File: src/rtl/obj_color_mapper.sv
// Three-stage multi-object colour mapper for the VGA pixel path; object attributes commit on frame_start.
// Build option OBJ_CIRCLE_EN: circular hit test (per-object multipliers); undefined gives the square test.
module obj_color_mapper #(
    parameter int NUM_OBJ = 4,
    parameter int COORD_W = 10,
    parameter int COLOR_W = 4
) (
    input  logic                       clk,
    input  logic                       Reset,
    input  logic                       frame_start,
    input  logic                       wr_en,
    input  logic [$clog2(NUM_OBJ)-1:0] wr_idx,
    input  logic [COORD_W-1:0]         wr_x,
    input  logic [COORD_W-1:0]         wr_y,
    input  logic [COORD_W-1:0]         wr_size,
    input  logic [3*COLOR_W-1:0]       wr_rgb,
    input  logic                       wr_vis,
    input  logic [COORD_W-1:0]         DrawX,
    input  logic [COORD_W-1:0]         DrawY,
    input  logic                       blank,
    input  logic [COLOR_W-1:0]         bg_red,
    input  logic [COLOR_W-1:0]         bg_green,
    input  logic [COLOR_W-1:0]         bg_blue,
    output logic [COLOR_W-1:0]         Red,
    output logic [COLOR_W-1:0]         Green,
    output logic [COLOR_W-1:0]         Blue,
    output logic                       blank_out,
    output logic                       hit_valid,
    output logic [$clog2(NUM_OBJ)-1:0] hit_idx,
    output logic                       collision
);
    localparam int IDX_W = $clog2(NUM_OBJ);
    localparam int RGB_W = 3 * COLOR_W;
    localparam int D_W   = COORD_W + 1;
`ifdef OBJ_CIRCLE_EN
    localparam int SQ_W  = 2 * D_W;
    localparam int SUM_W = 2 * COORD_W + 3;
`endif

    // shadow and active attribute banks
    logic [NUM_OBJ-1:0][COORD_W-1:0] sh_x_q, sh_x_d, sh_y_q, sh_y_d, sh_size_q, sh_size_d;
    logic [NUM_OBJ-1:0][RGB_W-1:0]   sh_rgb_q, sh_rgb_d;
    logic [NUM_OBJ-1:0]              sh_vis_q, sh_vis_d;
    logic [NUM_OBJ-1:0][COORD_W-1:0] act_x_q, act_x_d, act_y_q, act_y_d, act_size_q, act_size_d;
    logic [NUM_OBJ-1:0][RGB_W-1:0]   act_rgb_q, act_rgb_d;
    logic [NUM_OBJ-1:0]              act_vis_q, act_vis_d;

    logic [NUM_OBJ-1:0][D_W-1:0]     s1_dx_q, s1_dx_d, s1_dy_q, s1_dy_d;
    logic [NUM_OBJ-1:0][COORD_W-1:0] s1_size_q, s1_size_d;
    logic [NUM_OBJ-1:0]              s1_vis_q, s1_vis_d;
    logic [NUM_OBJ-1:0][RGB_W-1:0]   s1_rgb_q, s1_rgb_d;
    logic                            s1_blank_q, s1_blank_d;
    logic [RGB_W-1:0]                s1_bg_q, s1_bg_d;

    logic [NUM_OBJ-1:0]              s2_hit_q, s2_hit_d;
    logic [NUM_OBJ-1:0][RGB_W-1:0]   s2_rgb_q, s2_rgb_d;
    logic                            s2_blank_q, s2_blank_d;
    logic [RGB_W-1:0]                s2_bg_q, s2_bg_d;

    logic [RGB_W-1:0]                out_rgb_q, out_rgb_d;
    logic                            blank_out_q, blank_out_d;
    logic                            hit_valid_q, hit_valid_d;
    logic [IDX_W-1:0]                hit_idx_q, hit_idx_d;
    logic                            collision_q, collision_d;
    logic                            sticky_q, sticky_d;

    logic                            win_found;
    logic [IDX_W-1:0]                win_idx;
    logic [RGB_W-1:0]                win_rgb;
    logic                            seen_hit;
    logic                            multi_hit;
    logic                            overlap;

    function automatic logic [D_W-1:0] abs_d(input logic [D_W-1:0] v);
        return v[D_W-1] ? -v : v;
    endfunction

    function automatic logic geom_hit(input logic [D_W-1:0] dx, input logic [D_W-1:0] dy,
                                      input logic [COORD_W-1:0] size);
        logic [D_W-1:0] ax;
        logic [D_W-1:0] ay;
`ifdef OBJ_CIRCLE_EN
        logic [SQ_W-1:0]  sx;
        logic [SQ_W-1:0]  sy;
        logic [SUM_W-1:0] dist2;
        logic [SUM_W-1:0] r2;
`endif
        ax = abs_d(dx);
        ay = abs_d(dy);
`ifdef OBJ_CIRCLE_EN
        sx    = SQ_W'(ax) * SQ_W'(ax);
        sy    = SQ_W'(ay) * SQ_W'(ay);
        dist2 = SUM_W'(sx) + SUM_W'(sy);
        r2    = SUM_W'(size) * SUM_W'(size);
        return dist2 <= r2;
`else
        return (ax <= {1'b0, size}) && (ay <= {1'b0, size});
`endif
    endfunction

    // commit copies the pre-edge shadow, so a same-cycle write waits for the next frame_start
    always_comb begin
        sh_x_d     = sh_x_q;
        sh_y_d     = sh_y_q;
        sh_size_d  = sh_size_q;
        sh_rgb_d   = sh_rgb_q;
        sh_vis_d   = sh_vis_q;
        act_x_d    = act_x_q;
        act_y_d    = act_y_q;
        act_size_d = act_size_q;
        act_rgb_d  = act_rgb_q;
        act_vis_d  = act_vis_q;
        if (frame_start) begin
            act_x_d    = sh_x_q;
            act_y_d    = sh_y_q;
            act_size_d = sh_size_q;
            act_rgb_d  = sh_rgb_q;
            act_vis_d  = sh_vis_q;
        end
        for (int i = 0; i < NUM_OBJ; i++) begin
            if (wr_en && (wr_idx == IDX_W'(i))) begin
                sh_x_d[i]    = wr_x;
                sh_y_d[i]    = wr_y;
                sh_size_d[i] = wr_size;
                sh_rgb_d[i]  = wr_rgb;
                sh_vis_d[i]  = wr_vis;
            end
        end
    end

    always_comb begin
        for (int i = 0; i < NUM_OBJ; i++) begin
            s1_dx_d[i] = {1'b0, DrawX} - {1'b0, act_x_q[i]};
            s1_dy_d[i] = {1'b0, DrawY} - {1'b0, act_y_q[i]};
        end
        s1_size_d  = act_size_q;
        s1_vis_d   = act_vis_q;
        s1_rgb_d   = act_rgb_q;
        s1_blank_d = blank;
        s1_bg_d    = {bg_red, bg_green, bg_blue};
    end

    always_comb begin
        for (int i = 0; i < NUM_OBJ; i++) begin
            s2_hit_d[i] = s1_vis_q[i] && geom_hit(s1_dx_q[i], s1_dy_q[i], s1_size_q[i]);
        end
        s2_rgb_d   = s1_rgb_q;
        s2_blank_d = s1_blank_q;
        s2_bg_d    = s1_bg_q;
    end

    // lowest index wins; walking downwards leaves the lowest hit last
    always_comb begin
        win_found = 1'b0;
        win_idx   = '0;
        win_rgb   = '0;
        for (int i = NUM_OBJ - 1; i >= 0; i--) begin
            if (s2_hit_q[i]) begin
                win_found = 1'b1;
                win_idx   = IDX_W'(i);
                win_rgb   = s2_rgb_q[i];
            end
        end
        seen_hit  = 1'b0;
        multi_hit = 1'b0;
        for (int i = 0; i < NUM_OBJ; i++) begin
            if (s2_hit_q[i]) begin
                multi_hit = multi_hit | seen_hit;
                seen_hit  = 1'b1;
            end
        end
        overlap = multi_hit & s2_blank_q;
    end

    always_comb begin
        out_rgb_d   = '0;
        hit_valid_d = 1'b0;
        hit_idx_d   = '0;
        blank_out_d = s2_blank_q;
        if (s2_blank_q) begin
            if (win_found) begin
                out_rgb_d   = win_rgb;
                hit_valid_d = 1'b1;
                hit_idx_d   = win_idx;
            end else begin
                out_rgb_d = s2_bg_q;
            end
        end
        if (frame_start) begin
            collision_d = sticky_q | overlap;
            sticky_d    = 1'b0;
        end else begin
            collision_d = collision_q;
            sticky_d    = sticky_q | overlap;
        end
    end

    always_ff @(posedge clk or posedge Reset) begin
        if (Reset) begin
            sh_x_q      <= '0;
            sh_y_q      <= '0;
            sh_size_q   <= '0;
            sh_rgb_q    <= '0;
            sh_vis_q    <= '0;
            act_x_q     <= '0;
            act_y_q     <= '0;
            act_size_q  <= '0;
            act_rgb_q   <= '0;
            act_vis_q   <= '0;
            s1_dx_q     <= '0;
            s1_dy_q     <= '0;
            s1_size_q   <= '0;
            s1_vis_q    <= '0;
            s1_rgb_q    <= '0;
            s1_blank_q  <= 1'b0;
            s1_bg_q     <= '0;
            s2_hit_q    <= '0;
            s2_rgb_q    <= '0;
            s2_blank_q  <= 1'b0;
            s2_bg_q     <= '0;
            out_rgb_q   <= '0;
            blank_out_q <= 1'b0;
            hit_valid_q <= 1'b0;
            hit_idx_q   <= '0;
            collision_q <= 1'b0;
            sticky_q    <= 1'b0;
        end else begin
            sh_x_q      <= sh_x_d;
            sh_y_q      <= sh_y_d;
            sh_size_q   <= sh_size_d;
            sh_rgb_q    <= sh_rgb_d;
            sh_vis_q    <= sh_vis_d;
            act_x_q     <= act_x_d;
            act_y_q     <= act_y_d;
            act_size_q  <= act_size_d;
            act_rgb_q   <= act_rgb_d;
            act_vis_q   <= act_vis_d;
            s1_dx_q     <= s1_dx_d;
            s1_dy_q     <= s1_dy_d;
            s1_size_q   <= s1_size_d;
            s1_vis_q    <= s1_vis_d;
            s1_rgb_q    <= s1_rgb_d;
            s1_blank_q  <= s1_blank_d;
            s1_bg_q     <= s1_bg_d;
            s2_hit_q    <= s2_hit_d;
            s2_rgb_q    <= s2_rgb_d;
            s2_blank_q  <= s2_blank_d;
            s2_bg_q     <= s2_bg_d;
            out_rgb_q   <= out_rgb_d;
            blank_out_q <= blank_out_d;
            hit_valid_q <= hit_valid_d;
            hit_idx_q   <= hit_idx_d;
            collision_q <= collision_d;
            sticky_q    <= sticky_d;
        end
    end

    assign Red       = out_rgb_q[RGB_W-1 -: COLOR_W];
    assign Green     = out_rgb_q[2*COLOR_W-1 -: COLOR_W];
    assign Blue      = out_rgb_q[COLOR_W-1:0];
    assign blank_out = blank_out_q;
    assign hit_valid = hit_valid_q;
    assign hit_idx   = hit_idx_q;
    assign collision = collision_q;

endmodule

File: config.mk
export PLATFORM = ihp-sg13g2
export DESIGN_NAME = obj_color_mapper
export DESIGN_NICKNAME = d
export VERILOG_FILES = /design/src/rtl/obj_color_mapper.sv
export SDC_FILE = /design/constraint.sdc
export NUM_CORES = 1
export LEC_CHECK = 0
export BUFFER_PORTS_ARGS = -buffer_cell sg13g2_buf_2
export CORE_MARGIN = 22
export CORE_UTILIZATION = 54
export DETAILED_ROUTE_END_ITERATION = 8
export PLACE_DENSITY = 0.84
export SLEW_MARGIN = 20
export SYNTH_ARGS = -nofsm -noshare
export SYNTH_HDL_FRONTEND = slang
export SYNTH_SLANG_ARGS = --single-unit
File: constraint.sdc
create_clock -name clk -period 17.9 [get_ports clk]
set_input_delay 3.58 -clock clk [delete_from_list [all_inputs] [get_ports clk]]
set_output_delay 3.58 -clock clk [all_outputs]
set_load 0.01 [all_outputs]
==> metrics.md <==
| Metric | Value |
|---|---|
| Status | `complete, but fails checks` |
| Violations in the final reports | `fanout limit` |
| Clk sinks | `620` |
| Max VDD drop | `roughly 2.0 mV` |
| Final Non-Filler Cells | `around 2.7k` |
| Core area | `~94000 sq um` |
| Leak | `2.87 uW` |
| Average size of a mapped cell | `a little over 20 sq um` |
| Final HPWL from detailed placement | `roughly 69000 um` |
| First-pass GRT wire length | `roughly 140000 um` |
| Power per standard cell area | `79.0 nW/um^2` |
| GRT Metal4 Usage | `less than 1%` |
| Cells after DPL | `about 2.6k` |
| Seq cells post-synth | `620` |
| Vias | `approximately 19k` |
| Slew HR | `between 70% and 80%` |
| Max-fanout violation count | `1` |
| Initial core utilization | `~55%` |
| Slew Viols, Final | `0` |
| Routability Congestion | `about 0.50` |
| Clock Tree Root | `buf_16` |
| Gr usage total | `under 10%` |
| Worst Max-Slew Pin Slew | `0.600 ns` |
| GR peak layer | `Metal2` |
| Metal2 global-route usage | `between 20% and 30%` |
| Vias in the first global route | `between 15k and 20k` |
| Final Hold Fails | `0` |
| Max FO, Critical Path | `8` |
| Ys Warns | `1` |
| Share of cells above drive strength 1 | `roughly 8.7%` |
| Critical path class | `in -> async` |
| Area growth syn-to-layout | `9.20%` |
| Sequential element share of the synthesized area | `around three fifths` |
| Setup WS pre-CTS | `~12 ns` |
| PostCTS Resize Cnt | `0` |
| Most frequent cell after synthesis | `dfrbpq_1` |
| Initial antenna violation count | `0` |
| Synth top cells by count | `620 x dfrbpq_1, 343 x mux2_1, 200 x buf_1` |
| Post-synthesis cell type count | `36` |
| Area of placed instances | `51900 sq um` |
| PortBufs | `between 90 and 100` |
| # rows | `81` |
| CP startpoint kind | `primary input` |
| Post-CTS Hold Buffers | `0` |
| Main synth FF type | `dfrbpq_1` |
| Required time of the critical path | `18.04 ns` |
| Cells after Synth | `2499` |
| H-tree depth | `4` |
| Largest net degree at the start of global routing | `17` |
| Crit end category | `async pin` |
| Setup TNS | `0 ns` |
| Post-CTS Setup Bufs | `0` |
| Final setup violation count | `0` |
| Die height | `between 300 and 400 um` |
| Clk_skew | `~0.008 ns` |
| Number of tapcells | `0` |
| Area share of the leading cell type in the synthesized netlist | `around three fifths` |
| Metal3 Use GR | `14.9%` |
| Largest cells by area after synthesis | `dfrbpq_1 59%, mux2_1 12%, buf_1 2.8%` |
| Min cycle time layout | `roughly 5.7 ns` |
| Critical path arrival | `between 5 and 6 ns` |
| Clock buffer count from CTS | `95` |
| Detailed-route vias per instance | `a little over 7` |
| Die Wd | `about 350 um` |
| DR pass1 iterations | `5` |
| Worst min-delay path class | `reg -> reg` |
| Synth Cell Area | `roughly 52000 sq um` |
| Total grt overflow | `0` |
| Final period util | `between 30% and 40%` |
| Post-DRT Antenna Nets | `0` |
| Post-synth top area cell | `dfrbpq_1` |
| Max Freq | `176 MHz` |
| Post-Syn Nets | `roughly 2.6k` |
| MaxCap Viol Count | `0` |
| Io pins | `99` |
| Die area | `125000 sq um` |
| RSZ-0062 raised after global routing | `no` |
| Routed WL | `92600 um` |
| DRC | `0` |
| Clock buffer depth | `3` |
| ANT cells | `0` |
| Clock Pin Slew Worst Setup and Hold Paths | `0.03 ns` |
| 1st-iter DRT viols | `1123` |
| Setup WS post-layout | `about 12 ns` |
| CTS tree | `done` |
| Final instance area | `56300 sq um` |
| # nets final | `approximately 2.7k` |
| Worst skew pair latency | `between 0.3 and 0.4 ns` |
| Routed length per instance | `roughly 35 um` |
==> flip-flops by register name (all words and copies together), names as in the netlist, 40 cells and up <==
signal	flops
sh_y_q	40
act_size_q	40
s1_dy_q	44
act_y_q	40
act_x_q	40
s1_rgb_q	48
act_rgb_q	48
sh_rgb_q	48
s1_size_q	40
s2_rgb_q	48
s1_dx_q	44
sh_x_q	40
sh_size_q	40
==> through the flow <==
step / power [uW] / util, % / hold slack (ns)
after floorplan: 3120 / - / 0.184
after global placement: 3190 / 54.9 / 0.184
after detailed placement: 3240 / 54.9 / 0.184
after CTS: 4440 / 59.6 / 0.176
after global routing: 4590 / 59.6 / 0.179
final: 4450 / 59.6 / 0.186
==> cell type report <==
type,count,area (sq um)
clock buffers,97,4400
clock inverters,1,10.9
fillers,4265,38200
inverters,84,457
multi-input cells,1544,18600
flip-flops and latches,620,30400
repair buffers,309,2420
==> placed cells by master (no fill, tap or decap), types with 96 or more instances in the layout <==
cell / Yosys / final
buf_1: 200 / 211
buf_16: 0 / 97
buf_2: 29 / 98
dfrbpq_1: 620 / 620
mux2_1: 343 / 343
nand2_1: 117 / 117
nand2b_1: 112 / 112
nor2_1: 122 / 122
nor2b_1: 96 / 96
o21ai_1: 158 / 158
xnor2_1: 99 / 99
==> power breakdown <==
group | switching, uW | total [uW] | internal [uW]
registers | 215 | 2520 | 2310
logic | 387 | 739 | 352
clock network | 396 | 1180 | 787
==> layer usage <==
metal,up-vias,wire [um]
Metal2,8742,46900
Metal1,9323,-
Metal5,-,178
Metal4,15,4760
Metal3,806,40800
==> worst paths after layout <==
check	to	slack, ns	startpoint	cells past startpoint
worst max-delay path	act_y_q[25]$_DFFE_PP0P_	12.23	Reset	11
worst min-delay path	s2_rgb_q[27]$_DFF_PP0_	0.19	s1_rgb_q[27]$_DFF_PP0_	0
worst max register to register	s2_hit_q[3]$_DFF_PP0_	15.94	s1_dy_q[33]$_DFF_PP0_	8
worst min register to register	s2_rgb_q[27]$_DFF_PP0_	0.19	s1_rgb_q[27]$_DFF_PP0_	0
max in group clk	sh_size_q[8]$_DFFE_PP0P_	12.75	wr_en	8
min in group asynchronous	sh_rgb_q[3]$_DFFE_PP0P_	3.52	Reset	2
==> logic make-up (layout without fill, tap and decap cells) <==
family                 after synthesis  count (layout)  share of synthesized area [%]
buffers and inverters              335             491                           4.94
flip-flops                         620             620                           58.9
multiplexers                       343             343                           12.1
AND/OR/NAND/NOR                    636             636                           11.1
AO/OA/AOI/OAI                      408             408                           8.48
XOR/XNOR                           157             157                           4.42
==> critical path, cell delays in order <==
cell	delay (ns)
buf_2	0.06
inv_1	0.08
buf_1	0.21
buf_1	0.26
buf_1	0.26
buf_1	0.24
buf_1	0.18
buf_1	0.24
buf_1	0.26
buf_1	0.20
buf_1	0.24
Note: power is estimated with default switching activity, not from simulation.
